`src/rtl/arb_mux_pkg.sv`:
```
// Shared definitions for the arb_mux_n channel selector: mode codes,
// output-register state encoding and transfer-counter sizing.
package arb_mux_pkg;

  localparam logic MODE_FIXED = 1'b0;
  localparam logic MODE_RR    = 1'b1;

  typedef enum logic {
    ST_EMPTY = 1'b0,
    ST_FULL  = 1'b1
  } state_e;

  localparam int             CNT_W   = 16;
  localparam logic [CNT_W-1:0] CNT_MAX = '1;

endpackage

```
`src/rtl/rr_pick.sv`:
```
// Rotating-priority finder: returns the first requesting channel found when
// scanning upward from ptr and wrapping at CH-1 back to channel 0.
module rr_pick #(
  parameter  int CH   = 16,
  localparam int SELW = $clog2(CH)
) (
  input  logic [CH-1:0]   req_i,
  input  logic [SELW-1:0] ptr_i,
  output logic [SELW-1:0] gnt_o,
  output logic            any_o
);

  int idx;

  // Scan from the farthest offset down to offset 0 so the nearest requester wins.
  always_comb begin
    gnt_o = '0;
    any_o = 1'b0;
    idx   = 0;
    for (int off = CH - 1; off >= 0; off--) begin
      idx = int'(ptr_i) + off;
      if (idx >= CH) idx = idx - CH;
      if (req_i[SELW'(idx)]) begin
        gnt_o = SELW'(idx);
        any_o = 1'b1;
      end
    end
  end

endmodule

```
`src/rtl/arb_mux_n.sv`:
```
// CH-to-1 selector with valid/ready handshakes and a registered output.
// Fixed mode picks the channel on s_i; round-robin mode arbitrates among
// valid channels starting at an internal pointer.
// Optional feature: define ARB_MUX_CNT_EN to add the saturating txcnt_o
// output-transfer counter.
module arb_mux_n
  import arb_mux_pkg::*;
#(
  parameter  int N    = 8,
  parameter  int CH   = 16,
  localparam int SELW = $clog2(CH)
) (
  input  logic            clk_i,
  input  logic            rst_i,
  input  logic [CH*N-1:0] i_i,
  input  logic [CH-1:0]   iv_i,
  output logic [CH-1:0]   ir_o,
  input  logic [SELW-1:0] s_i,
  input  logic            mode_i,
  output logic [N-1:0]    o_o,
  output logic            o_vld_o,
  input  logic            o_rdy_i
`ifdef ARB_MUX_CNT_EN
  ,output logic [CNT_W-1:0] txcnt_o
`endif
);

  state_e          state_q;
  logic [N-1:0]    data_q;
  logic [SELW-1:0] ptr_q;
  logic [SELW-1:0] ptr_d;
  logic [SELW-1:0] rrGnt;
  logic [SELW-1:0] gnt;
  logic            rrAny;
  logic            haveGnt;
  logic            canLoad;
  logic            accept;
  logic [N-1:0]    dataSel;

  rr_pick #(.CH(CH)) uPick (
    .req_i (iv_i),
    .ptr_i (ptr_q),
    .gnt_o (rrGnt),
    .any_o (rrAny)
  );

  assign canLoad = (state_q == ST_EMPTY) | o_rdy_i;
  assign accept  = |(ir_o & iv_i);
  assign o_o     = data_q;
  assign o_vld_o = (state_q == ST_FULL);

  // Choose the candidate channel; an out-of-range select in fixed mode grants nothing.
  always_comb begin
    gnt     = s_i;
    haveGnt = (int'(s_i) < CH);
    if (mode_i != MODE_FIXED) begin
      gnt     = rrGnt;
      haveGnt = rrAny;
    end
  end

  // One-hot ready decode and data mux for the granted channel; ready is held low in reset.
  always_comb begin
    ir_o    = '0;
    dataSel = '0;
    for (int k = 0; k < CH; k++) begin
      if (gnt == SELW'(k)) begin
        ir_o[k] = haveGnt & canLoad & ~rst_i;
        dataSel = i_i[k*N +: N];
      end
    end
  end

  // Pointer advances past the winner on round-robin accepts, wrapping explicitly at CH-1.
  always_comb begin
    ptr_d = ptr_q;
    if (accept && (mode_i == MODE_RR)) begin
      ptr_d = (gnt == SELW'(CH - 1)) ? '0 : gnt + 1'b1;
    end
  end

  // Output register FSM: EMPTY fills on accept, FULL drains on o_rdy_i or reloads back-to-back.
  always_ff @(posedge clk_i) begin
    if (rst_i) begin
      state_q <= ST_EMPTY;
      data_q  <= '0;
      ptr_q   <= '0;
    end else begin
      ptr_q <= ptr_d;
      case (state_q)
        ST_EMPTY: begin
          if (accept) begin
            state_q <= ST_FULL;
            data_q  <= dataSel;
          end
        end
        ST_FULL: begin
          if (accept) begin
            data_q <= dataSel;
          end else if (o_rdy_i) begin
            state_q <= ST_EMPTY;
          end
        end
        default: state_q <= ST_EMPTY;
      endcase
    end
  end

`ifdef ARB_MUX_CNT_EN
  logic [CNT_W-1:0] cnt_q;

  // Count completed output transfers, sticking at the maximum value.
  always_ff @(posedge clk_i) begin
    if (rst_i) begin
      cnt_q <= '0;
    end else if (o_vld_o && o_rdy_i && (cnt_q != CNT_MAX)) begin
      cnt_q <= cnt_q + 1'b1;
    end
  end

  assign txcnt_o = cnt_q;
`endif

endmodule

```
`config.mk`:
```
export PLATFORM = ihp-sg13g2
export DESIGN_NAME = arb_mux_n
export DESIGN_NICKNAME = d
export VERILOG_FILES = /design/src/rtl/arb_mux_pkg.sv /design/src/rtl/rr_pick.sv /design/src/rtl/arb_mux_n.sv
export SDC_FILE = /design/constraint.sdc
export NUM_CORES = 1
export LEC_CHECK = 0
export ABC_AREA = 1
export BUFFER_PORTS_ARGS = -buffer_cell sg13g2_buf_1
export CAP_MARGIN = 0
export CORE_AREA = 18 18 151 141
export CTS_CLUSTER_SIZE = 6
export DETAILED_ROUTE_END_ITERATION = 8
export DIE_AREA = 0 0 169 159
export PLACE_DENSITY = 0.75
export SYNTH_ARGS = -nofsm -noshare
export SYNTH_HDL_FRONTEND = slang
export SYNTH_SLANG_ARGS = --single-unit
```
`constraint.sdc`:
```
create_clock -name clk_i -period 6.4 [get_ports clk_i]
set_input_delay 1.92 -clock clk_i [delete_from_list [all_inputs] [get_ports clk_i]]
set_output_delay 1.92 -clock clk_i [all_outputs]
set_load 0.02 [all_outputs]
```
# ---- Word-level counts from Yosys, hierarchy flattened
# Cells that the tools add are included.
dict set report totals {
  regBits 13
  out_inout_bits 25
  elab_cells 227
}
dict set report op_classes {
  addsub 32
  n_lt_le_gt_ge 32
  eq_ne 15
  n_mux 136
  bitwise_logic 6
  n_reduce_logical 3
}
# op n
set ops {}
lappend ops {{4-bit 2-to-1 mux} 34}
lappend ops {{8-bit 2-to-1 mux} 17}
lappend ops {{4-bit by 6-bit < comparator with 1-bit output (second input constant)} 16}
lappend ops {{5-bit >= comparator (second input constant)} 15}
lappend ops {{1-bit 2-to-1 mux} 68}
lappend ops {{1-bit binary-select mux with 4-bit select} 16}
lappend ops {{4-bit by 1-bit subtractor with 4-bit output (second input constant)} 16}
lappend ops {{4-bit by 4-bit adder with 5-bit output (second input constant)} 8}
lappend ops {{4-bit == test (second input constant)} 8}
lappend ops {{4-bit by 3-bit adder with 5-bit output (second input constant)} 4}
lappend ops {{16-bit bitwise AND} 1}
lappend ops {{4-bit by 3-bit == test with 1-bit output (second input constant)} 4}
lappend ops {{16-bit OR reduction} 1}
lappend ops {{4-bit by 2-bit adder with 5-bit output (second input constant)} 2}
lappend ops {{4-bit by 2-bit == test with 1-bit output (second input constant)} 2}
lappend ops {{4-bit by 1-bit adder with 5-bit output (second input constant)} 1}
lappend ops {{4-bit by 5-bit >= comparator with 1-bit output (second input constant)} 1}
lappend ops {{4-bit by 1-bit adder with 4-bit output (second input constant)} 1}
lappend ops {{4-bit by 1-bit == test with 1-bit output (second input constant)} 1}
lappend ops {{4-bit logical NOT} 1}
lappend ops {{1-bit bitwise AND} 2}
lappend ops {{1-bit inverter} 2}
lappend ops {{1-bit one-hot mux with 2 select lines} 1}
lappend ops {{1-bit logical AND} 1}
lappend ops {{1-bit OR} 1}

# ---- Depth between registers and ports, before layout
# Gate-level depths: netlist of run 1.
dict set report logic_depth {
  ltp_word 41
  mapped_depth 40
  depth_no_buf 37
}

# ---- Modules after synthesis
# A second synthesis of run 1 with hierarchy kept.
dict set report hier_totals {
  cells_unflattened 736
  area_unflattened_um2 6829.3
}
# module n_inst cells_each area_per_inst_um2 seq_area_each_um2
set by_module_without_submodules {}
lappend by_module_without_submodules {arb_mux_n 1 386 3909.9 636.9}
lappend by_module_without_submodules {rr_pick 1 350 2919.4 0.0}

# ---- Worst setup path before layout of run 1
# Ideal clock, no wire load.
dict set report synth_path {
  path_kind {input to output}
  from {input port iv_i[3]}
  to {output port ir_o[3]}
  arrival_time_ps 3609
  t_required_ps 4480
  slack_ps 871
  cell_stages 27
  n_path_buf 0
  path_cell_list {nand2_1 nand3_1 nand2_1 nand2_1 nand3_1 nand2_1 nor2_2 nand2_1 nand2_1 nand2_1 nand2_1 nand2_2 nand2_2 nand2_2 nand2_2 nand2_2 nand2_2 nand2_2 nand2_2 nand2_2 nand2_2 nand2_2 nand2_2 nand2_2 nor2_2 nand3_1 nor2_1}
}
dict set report synth_between {
  elab_chain_len 23
  word_cells_on_any_way 86
}
# element line_no
set synth_lines {}
lappend synth_lines {{start: declaration} arb_mux_n.sv:16} ;# input logic [CH-1:0] iv_i,
lappend synth_lines {{1-bit binary-select mux with 4-bit select} rr_pick.sv:23} ;# if (req_i[SELW'(idx)]) begin
lappend synth_lines {{1-bit 2-to-1 mux (not written as such) (2 in series)} rr_pick.sv:23}
lappend synth_lines {{1-bit 2-to-1 mux (16 in series)} rr_pick.sv:23}
lappend synth_lines {{1-bit 2-to-1 mux} arb_mux_n.sv:56} ;# if (mode_i != MODE_FIXED) begin
lappend synth_lines {{1-bit bitwise AND (2 in series)} arb_mux_n.sv:68} ;# ir_o[k] = haveGnt & canLoad & ~rst_i;
lappend synth_lines {{1-bit 2-to-1 mux *} arb_mux_n.sv:67} ;# if (gnt == SELW'(k)) begin
lappend synth_lines {{end: declaration} arb_mux_n.sv:17} ;# output logic [CH-1:0] ir_o,
# Mark *: on every way between the ends. The rest lies on a longest branch, timed or not. The select of a mux whose other input is x is not followed.

# ---- Worst setup path after layout of run 1
dict set report layout_path {
  from {input port iv_i[11]}
  to {output port ir_o[9]}
}
# Same word-level chain as after synthesis.

==> impl_metrics.env, run 1 <==
export IMPL_hpwlAfterDp_um=18930
export IMPL_power_ir_vdd_worst_uv=1862
export IMPL_vias_per_cell=6.151
export IMPL_power_internal_w=0.0003923
export IMPL_dieArea_mm2=0.02687
export IMPL_fp_row_count=32
export IMPL_synthesis_area_mm2=0.006203
export IMPL_start_util_pct=38.71
export IMPL_path_category_of_the_worst_min_delay_check="flop to flop"
export IMPL_drt_drc_violations_left=0
export IMPL_fanout_violations=0
export IMPL_clock_fmax_ghz=0.1626
export IMPL_power_density_mw_per_mm2=120.6
export IMPL_vias=5044
export IMPL_die_height_um=159
export IMPL_clk_pin_slew_ns=0.05
export IMPL_hold_viol=0
export IMPL_synth_sequential_area_ratio_pct=10.27
export IMPL_coreArea_mm2=0.01602
export IMPL_critical_setup_path_class="input port to output pin"
export IMPL_avgSynthCellArea_um2=9.785
export IMPL_sequential_power_share_pct=16.2
export IMPL_setup_ws_ns=0.2516
export IMPL_period_needed_ns=6.148
export IMPL_clk_path_buf_depth=2
export IMPL_worstSetupEndpointType="output pin"
export IMPL_port_buffers=176
export IMPL_cts_tree="built"
export IMPL_critPathLaunchType="input port"
export IMPL_area_growth_pct=19.07
export IMPL_htreeDepth=1
export IMPL_setup_repair_after_global_routing_missed_its_margin="false"
export IMPL_synthDistinctLibCells=33
export IMPL_pin_count_of_the_biggest_net_entering_global_routing=9
export IMPL_grt_remaining_overflow=0
export IMPL_die_w_um=169
export IMPL_arrival_ns=4.23
export IMPL_power_combinational_fraction_pct=80.0
export IMPL_grt_pass1_vias=4848
export IMPL_synth_warning_count=1
export IMPL_routedWlPerCell_um=26.27
export IMPL_cap_violations=0
export IMPL_fin_setup_tns_ns=0
export IMPL_gp_routability_congestion=0.6170
export IMPL_crit_path_max_incr_delay_ns=0.24
export IMPL_worst_slew_pin_transition_ns=0.4084
export IMPL_layout_cells_most_common="buf_1"
export IMPL_max_clock_skew_ns=0.001794
export IMPL_relative_contribution_of_the_clock_network_to_total_power_pct=3.8
export IMPL_syn_inst=634
export IMPL_slew_viol_final=0
export IMPL_required_ns=4.48
export IMPL_drtPass1Iterations=4
export IMPL_synth_ff_latch_count=13
export IMPL_num_tap_cells=0
export IMPL_number_of_placed_instances_taps_included=816
export IMPL_switchingPower_w=0.0004976
export IMPL_number_of_top_level_design_ports=177
export IMPL_antenna_diode_count=0
export IMPL_cts_inserted_buffers=3
export IMPL_cts_sinks=13
export IMPL_cp_common_cell="nand2_1"
export IMPL_nets=973
export IMPL_grt_antenna_before_repair=0
export IMPL_grt_usage_pct=10.21
export IMPL_crit_path_top_delay_cell="nand3_1"
export IMPL_cts_hold_buffers_added=0
export IMPL_drt_antenna_violating_nets=0
export IMPL_pre_cts_ws_ns=0.3405
export IMPL_postCtsSetupBuffers=0
export IMPL_final_cells=820
export IMPL_cts_resized_gates=0
export IMPL_leakage_nw=550.7
export IMPL_switching_share_pct=55.88
export IMPL_cts_root_buffer="buf_4"
export IMPL_clock_latency_ns=0.17
export IMPL_initialDrtViolationCount=398
export IMPL_leading_cell_types_in_the_layout_fill_and_taps_excluded="200 x buf_1, 139 x nand2_1, 63 x nand3_1, 58 x nor2_1, 57 x inv_1"
export IMPL_setup_viol_count_final=0
export IMPL_grt_first_pass_wirelength_um=31770
export IMPL_timing_max_slew_rel_slack_pct=83.71
export IMPL_wirelength_um=21550
export IMPL_outcome="finished clean"
export IMPL_worstPathMaxFanout=7
export IMPL_layout_drive_gt1_share_pct=6.951
export IMPL_final_period_utilization_pct=96.07
## through the flow
| stage | hold slack [ns] | area, um2 | util (%) | power, W |
|---|---|---|---|---|
| after global routing | 0.3337 | 7386 | 46.09 | 0.0009669 |
| after global placement | 0.3003 | 7337 | 45.79 | 0.0008332 |
| after detailed placement | 0.3090 | 7337 | 45.79 | 0.0008374 |
| after CTS | 0.3222 | 7386 | 46.09 | 0.0008729 |
| final | 0.3207 | 7386 | 46.09 | 0.0008904 |
| after floorplan | 0.3441 | 6291 | - | 0.0007004 |
## synthesized netlist by cell type
master	instances	area share [%]
nand3b_1	1	0.20
nor4_1	8	1.4
xor2_1	1	0.23
nor3_1	20	2.9
nor3_2	3	0.79
nand2b_1	6	0.88
buf_2	13	1.9
a21o_1	3	0.61
nand2_1	139	16
nor2b_1	23	3.4
inv_1	56	4.9
nor2_1	58	6.8
and3_1	6	1.2
a21oi_1	46	6.7
buf_1	4	0.47
buf_4	7	1.6
a22oi_1	56	9.8
nand3_1	63	9.2
tiehi	1	0.12
inv_2	4	0.47
nor2_2	12	2.1
a21oi_2	4	0.94
buf_8	7	2.7
xnor2_1	9	2.1
mux2_1	2	0.59
nor2b_2	1	0.20
nand2_2	26	4.6
and2_1	2	0.29
or2_1	2	0.29
inv_4	3	0.53
dfrbpq_1	13	10
nand4_1	13	2.3
o21ai_1	22	3.2
## power by group through the flow
stage	clock network (W)	logic [W]	registers (W)
floorplan	0	0.000550	0.000150
global placement	0	0.000687	0.000146
detailed placement	0	0.000691	0.000146
CTS	0.0000345	0.000694	0.000145
global route	0.0000381	0.000783	0.000146
finish	0.0000339	0.000712	0.000145
## registers in the layout, summed over array words and instances, names as in the netlist
| signal | count |
|---|---|
| ptr_q | 4 |
| o_o | 8 |
| o_vld_o | 1 |
## per-layer routing
layer / routed length [um] / global-route usage (%) / share of wire (%)
Metal5: 60 / 0.1053 / 0.28
Metal4: 1322 / 0 / 6.1
Metal3: 9822 / 17.16 / 46
Metal2: 10340 / 24.30 / 48
## path summary, 6_finish.rpt
| kind | startpoint | cells after the start | endpoint | slack, ns |
|---|---|---|---|---|
| min | o_vld_o | 2 | o_vld_o | 0.32 |
| min reg2reg | o_vld_o | 2 | o_vld_o | 0.32 |
| max | iv_i[11] | 29 | ir_o[9] | 0.25 |
| max reg2reg | ptr_q[1] | 37 | o_o[6] | 2.62 |
## area by class of cell
class / instances / area [um2]
Clock buffer: 3 / 43.55
Clock inverter: 1 / 5.443
Fill cell: 1107 / 8638
Inverter: 63 / 366.5
Multi-Input combinational cell: 526 / 4779
Sequential cell: 13 / 636.9
Tie cell: 13 / 94.35
Timing Repair Buffer: 201 / 1461
## critical path, delay by kind of cell
| kind | cells | cell delay (ns) |
|---|---|---|
| buffers and inverters | 4 | 0.43 |
| and+or+nand+nor | 23 | 1.67 |
| AOI/OAI and AO/OA | 2 | 0.23 |
## kinds of logic (layout without fill, tap and decap cells)
| group | Yosys count | after routing | share of synthesized area [%] |
|---|---|---|---|
| mux | 2 | 2 | 0.5852 |
| compound gates | 131 | 131 | 21.30 |
| simple gates | 383 | 383 | 52.81 |
| buf+inv | 94 | 268 | 12.58 |
| flops | 13 | 13 | 10.27 |
| xor+xnor | 10 | 10 | 2.341 |
| other cells | 1 | 13 | 0.1170 |
Note: power is estimated with default switching activity, not from simulation.
==> inputs of run 2 (changes only) <==
- CORE_AREA: 18 18 151 141 -> 18 18 108 199
- DIE_AREA: 0 0 169 159 -> 0 0 126 217
- PLACE_DENSITY: 0.75 -> 0.74
==> run 2 against run 1 <==
Net effect: setup slack better by 0.046 ns; count of clock-buffer cells in the layout is the same; sequential share of layout area is 0.080 points lower; power rose by 4.5%; cell area up 0.93%; final cell count grew 0.73%; sequential power is essentially flat; global-route usage is 1.2 points higher; core utilization grew 0.66 points; largest cell class unchanged.
==> impl_metrics.env, run 2 (same netlist as run 1, synthesis figures left out) <==
export IMPL_grt_pass1_vias=4765
export IMPL_grt_remaining_overflow=0
export IMPL_power_density_mw_per_mm2=124.8
export IMPL_worstPathMaxFanout=7
export IMPL_htreeDepth=1
export IMPL_final_period_utilization_pct=95.35
export IMPL_fanout_violations=0
export IMPL_gp_routability_congestion=0.6672
export IMPL_clk_pin_slew_ns=0.03
export IMPL_critical_setup_path_class="input port to output pin"
export IMPL_grt_usage_pct=11.42
export IMPL_antenna_diode_count=0
export IMPL_final_hold_worst_slack_ns=0.3105
export IMPL_cts_inserted_buffers=3
export IMPL_crit_path_top_delay_cell="nand3_1"
export IMPL_cts_root_buffer="buf_8"
export IMPL_layout_cells_most_common="buf_1"
export IMPL_setup_repair_after_global_routing_missed_its_margin="false"
export IMPL_coreArea_mm2=0.01595
export IMPL_relative_contribution_of_the_clock_network_to_total_power_pct=5.9
export IMPL_drtPass1Iterations=7
export IMPL_cts_resized_gates=0
export IMPL_start_util_pct=38.90
export IMPL_switching_share_pct=55.88
export IMPL_required_ns=4.48
export IMPL_period_needed_ns=6.102
export IMPL_num_tap_cells=0
export IMPL_cap_violations=0
export IMPL_wirelength_um=23160
export IMPL_area_growth_pct=20.18
export IMPL_port_buffers=176
export IMPL_grt_first_pass_wirelength_um=34150
export IMPL_postCtsSetupBuffers=0
export IMPL_leading_cell_types_in_the_layout_fill_and_taps_excluded="207 x buf_1, 139 x nand2_1, 63 x nand3_1, 58 x nor2_1, 57 x inv_1"
export IMPL_initialDrtViolationCount=586
export IMPL_cts_sinks=13
export IMPL_largest_register_ffs=8
export IMPL_drt_antenna_violating_nets=0
export IMPL_vias=5279
export IMPL_sequential_power_share_pct=15.7
export IMPL_power_combinational_fraction_pct=78.4
export IMPL_vias_per_cell=6.391
export IMPL_slew_viol_final=0
export IMPL_clock_latency_ns=0.13
export IMPL_worst_slew_pin_transition_ns=0.4033
export IMPL_pin_count_of_the_biggest_net_entering_global_routing=9
export IMPL_cts_tree="built"
export IMPL_leakage_nw=538.5
export IMPL_clock_fmax_ghz=0.1639
export IMPL_setup_viol_count_final=0
export IMPL_hpwlAfterDp_um=20920
export IMPL_die_w_um=126
export IMPL_crit_path_max_incr_delay_ns=0.19
export IMPL_path_category_of_the_worst_min_delay_check="flop to flop"
export IMPL_nets=979
export IMPL_power_internal_w=0.0004101
export IMPL_drt_drc_violations_left=0
export IMPL_timing_max_slew_rel_slack_pct=83.92
export IMPL_worstSetupEndpointType="output pin"
export IMPL_grt_antenna_before_repair=0
export IMPL_fp_row_count=47
export IMPL_finalPower_w=0.0009306
export IMPL_critPathLaunchType="input port"
export IMPL_max_clock_skew_ns=0.001803
export IMPL_hold_viol=0
export IMPL_layout_cell_area_non_filler_mm2=0.007455
export IMPL_fin_setup_tns_ns=0
export IMPL_dieArea_mm2=0.02734
export IMPL_die_height_um=217
export IMPL_layout_drive_gt1_share_pct=6.780
export IMPL_switchingPower_w=0.0005200
export IMPL_arrival_ns=4.18
export IMPL_cp_common_cell="nand2_1"
export IMPL_cts_hold_buffers_added=0
export IMPL_clk_path_buf_depth=2
export IMPL_outcome="finished clean"
export IMPL_power_ir_vdd_worst_uv=1509
export IMPL_routedWlPerCell_um=28.04
export IMPL_fillCellCount=1102
export IMPL_post_dp_cell_area_mm2=0.007372
export IMPL_number_of_top_level_design_ports=177
## run 2: cell type report
type | instances | area (um2) | share of cell area, %
multi-input combinational | 526 | 4779 | 64.10
timing repair buffer | 207 | 1502 | 20.15
sequential | 13 | 636.9 | 8.542
inverter | 63 | 366.5 | 4.916
tie | 13 | 94.35 | 1.266
clock buffer | 3 | 70.76 | 0.9491
clock inverter | 1 | 5.443 | 0.07301
## run 2: per-stage QoR
stage,utilization [%],setup WS (ns),cells
3_3_place_gp,46.23,0.2886,821
5_1_grt,46.75,0.06281,826
3_5_place_dp,46.23,0.2599,821
6_report,46.75,0.2977,826
2_1_floorplan,-,0.8707,646
4_1_cts,46.71,0.2517,825
## run 2: path summary, 6_finish.rpt
| check | cells after the start | slack, ns | to | start |
|---|---|---|---|---|
| max | 30 | 0.30 | ir_o[1] | iv_i[2] |
| min | 2 | 0.31 | o_vld_o | o_vld_o |
| max reg2reg | 37 | 2.46 | o_o[7] | ptr_q[1] |
| min reg2reg | 2 | 0.31 | o_vld_o | o_vld_o |
## run 2: worst max-delay path, delay by kind of cell
kind	cells	cell delay [ns]
compound gates	1	0.10
simple gates	26	1.77
buf+inv	3	0.39
## run 2: layer usage
layer	vias up	GRT usage, %	routed length (um)
Metal4	4	2.914	4154
Metal1	2529	-	-
Metal5	-	0	4
Metal3	464	14.14	8680
Metal2	2282	30.89	10320
## run 2: power by group through the flow
stage	Clock (W)	Combinational, W	Sequential (W)
after floorplan	0	0.000550	0.000150
after global placement	0	0.000714	0.000147
after detailed placement	0	0.000715	0.000147
after CTS	0.0000544	0.000717	0.000146
after global routing	0.0000582	0.000807	0.000148
final	0.0000544	0.000730	0.000146
==> inputs of run 3 (changes only) <==
- ABC_AREA: 1 -> unset
- CORE_AREA: 18 18 108 199 -> 18 18 128 239
- DIE_AREA: 0 0 126 217 -> 0 0 146 257
- PLACE_DENSITY: 0.74 -> 0.7
==> run 3 against run 2 <==
Net effect: core utilization fell by 2.9 points; sequential power increased by 8%; final cell count rose by 15%; register-to-register slack worse by 0.68 ns; count of clock-buffer cells in the layout did not move; maximum frequency is 3.5% lower; largest cell class unchanged.
==> impl_metrics.env, run 3 <==
export IMPL_path_category_of_the_worst_min_delay_check="flop to flop"
export IMPL_grt_pass1_vias=6661
export IMPL_drt_antenna_violating_nets=0
export IMPL_hpwlAfterDp_um=27040
export IMPL_power_density_mw_per_mm2=97.91
export IMPL_layout_cells_most_common="buf_1"
export IMPL_synth_sequential_area_ratio_pct=6.777
export IMPL_grt_usage_pct=11.04
export IMPL_metal4_demand_to_capacity_share_in_global_routing_pct=0.4485
export IMPL_largest_register_ffs=8
export IMPL_clk_pin_slew_ns=0.03
export IMPL_critPathLaunchType="input port"
export IMPL_start_util_pct=39.17
export IMPL_synthesis_area_mm2=0.009399
export IMPL_area_growth_pct=12.05
export IMPL_grt_antenna_before_repair=0
export IMPL_pin_count_of_the_biggest_net_entering_global_routing=9
export IMPL_die_w_um=146
export IMPL_port_buffers=176
export IMPL_final_cells=954
export IMPL_antenna_diode_count=0
export IMPL_vias=6784
export IMPL_worst_r2r_setup_slack_ns=1.78
export IMPL_gp_routability_congestion=0.6299
export IMPL_worst_slew_pin_transition_ns=0.4676
export IMPL_arrival_ns=4.40
export IMPL_slew_viol_final=0
export IMPL_cp_capture_point="ir_o[2]"
export IMPL_clock_latency_ns=0.13
export IMPL_leading_cell_types_in_the_layout_fill_and_taps_excluded="270 x buf_1, 83 x mux2_1, 65 x nand3_1, 59 x nand2_1, 52 x o21ai_1"
export IMPL_worstSetupEndpointType="output pin"
export IMPL_busiest_layer="Metal2"
export IMPL_syn_inst=766
export IMPL_period_needed_ns=6.324
export IMPL_drtPass1Iterations=4
export IMPL_synth_common_cells="83 x mux2_1, 65 x nand3_1, 59 x nand2_1"
export IMPL_nets=1107
export IMPL_drt_drc_violations_left=0
export IMPL_avgSynthCellArea_um2=12.27
export IMPL_crit_start="iv_i[1]"
export IMPL_fin_setup_tns_ns=0
export IMPL_metal3RoutedLength_um=15510
export IMPL_worstReg2RegStart="ptr_q[0]"
export IMPL_cap_violations=0
export IMPL_grt_first_pass_wirelength_um=46990
export IMPL_wirelength_um=31680
export IMPL_gr_usage_metal3_pct=18.89
export IMPL_setup_repair_after_global_routing_missed_its_margin="false"
export IMPL_clk_path_buf_depth=2
export IMPL_routedWlPerCell_um=33.21
export IMPL_use_metal2_pct=25.65
export IMPL_required_ns=4.48
export IMPL_leakage_nw=870.3
export IMPL_setup_viol_count_final=0
export IMPL_outcome="finished clean"
export IMPL_crit_path_top_delay_cell="nor2_1"
export IMPL_number_of_placed_instances_taps_included=948
export IMPL_cts_inserted_buffers=3
export IMPL_synthDominantAreaCellType="mux2_1"
export IMPL_critical_setup_path_class="input port to output pin"
export IMPL_clock_fmax_ghz=0.1581
export IMPL_most_used_standard_cell_by_instance_count_after_synthesis="mux2_1"
export IMPL_worst_r2r_cell_count=22
export IMPL_grt_remaining_overflow=0
export IMPL_initialDrtViolationCount=564
export IMPL_timing_critical_path_cells="buf_1, mux2_1, a221oi_1, nand3_1, mux2_1, a21oi_1, a22oi_1, a221oi_1, o21ai_1, nor2_1, and2_1, nor2b_1, buf_1"
export IMPL_cts_root_buffer="buf_8"
export IMPL_fillCellCount=1592
export IMPL_ys_top_cells_by_area="mux2_1 16%, mux4_1 11%, dfrbpq_1 6.8%"
export IMPL_timing_max_slew_rel_slack_pct=81.35
export IMPL_layout_drive_gt1_share_pct=1.153
export IMPL_crit_path_max_incr_delay_ns=0.32
export IMPL_top_ff_cell_synth="dfrbpq_1"
export IMPL_fanout_violations=0
export IMPL_num_tap_cells=0
export IMPL_max_clock_skew_ns=0.001434
export IMPL_critical_path_reg2reg_endpoint="o_o[1]"
export IMPL_coreArea_mm2=0.02399
export IMPL_detailroute_wirelength_metal4_um=2265
export IMPL_power_ir_vdd_worst_uv=1783
export IMPL_cts_tree="built"
export IMPL_synth_ff_latch_count=13
export IMPL_synth_warning_count=1
export IMPL_synth_top_cell_area_share_pct=16.03
export IMPL_final_hold_worst_slack_ns=0.2969
export IMPL_detail_route_wirelength_metal2_um=13810
export IMPL_final_period_utilization_pct=98.82
export IMPL_cts_sinks=13
export IMPL_dieArea_mm2=0.03752
export IMPL_hold_viol=0
export IMPL_vias_per_cell=7.111
export IMPL_number_of_top_level_design_ports=177
export IMPL_worstPathMaxFanout=8
export IMPL_die_height_um=257
export IMPL_htreeDepth=1
export IMPL_synthDistinctLibCells=34
export IMPL_fp_row_count=58
## run 3: power breakdown
group | internal [W] | switching [W]
Clock | 0.0000351 | 0.0000218
Sequential | 0.000146 | 0.0000110
Combinational | 0.000333 | 0.000484
Total | 0.000514 | 0.000516
## run 3: timing repair
item                       in CTS  in global routing
gates resized for setup         0                  2
hold buffers                    0                  0
setup buffers                   0                  2
setup endpoints to repair       0                  6
## run 3: layer usage
layer	part of all wire (%)	vias to the layer above
Metal1	-	3195
Metal2	44	3201
Metal3	49	379
Metal4	7.1	9
Metal5	0.29	-
## run 3: final cells by class
cell class                      instances  area (um2)  area share (%)
Inverter                               28       152.4           1.447
Tie cell                               13       94.35          0.8959
Timing Repair Buffer                  272        1978           18.78
Clock inverter                          1       5.443         0.05169
Clock buffer                            3       70.76          0.6719
Sequential cell                        13       636.9           6.048
Multi-Input combinational cell        624        7593           72.11
## run 3: worst min-delay path by stage
| stage | end | start | cells past startpoint | slack [ns] |
|---|---|---|---|---|
| after floorplan | o_o[7] | o_o[7] | 2 | 0.34 |
| after global placement | o_o[0] | o_o[0] | 2 | 0.28 |
| after detailed placement | o_o[6] | o_o[6] | 2 | 0.29 |
| after CTS | o_o[6] | o_o[6] | 2 | 0.30 |
| after global routing | o_o[0] | o_o[0] | 2 | 0.32 |
| final | o_o[6] | o_o[6] | 2 | 0.30 |
## run 3: logic make-up (layout without fill, tap and decap cells)
| family | count (synthesis) | count (layout) | synth area share [%] |
|---|---|---|---|
| buffers and inverters | 128 | 304 | 12.42 |
| XOR/XNOR | 13 | 13 | 2.008 |
| AO/OA/AOI/OAI | 167 | 167 | 19.17 |
| multiplexers | 111 | 111 | 27.19 |
| other | 1 | 13 | 0.07723 |
| flip-flops | 13 | 13 | 6.777 |
| AND/OR/NAND/NOR | 333 | 333 | 32.36 |
## run 3: metrics by stage
step                total power [W]  area (um2)  utilization [%]  setup slack (ns)
floorplan                 0.0007675        9486                -            0.4781
global placement          0.0009323       10430            43.48            0.1352
detailed placement        0.0009434       10430            43.48            0.1278
CTS                        0.001003       10510            43.80            0.1271
global route               0.001086       10530            43.89           0.01460
finish                     0.001031       10530            43.89           0.07580
## run 3: critical path: cells and delay by family
| kind | cells | cell delay, ns |
|---|---|---|
| and+or+nand+nor | 4 | 0.84 |
| muxes | 2 | 0.47 |
| AOI/OAI and AO/OA | 5 | 0.90 |
| buffers and inverters | 2 | 0.29 |
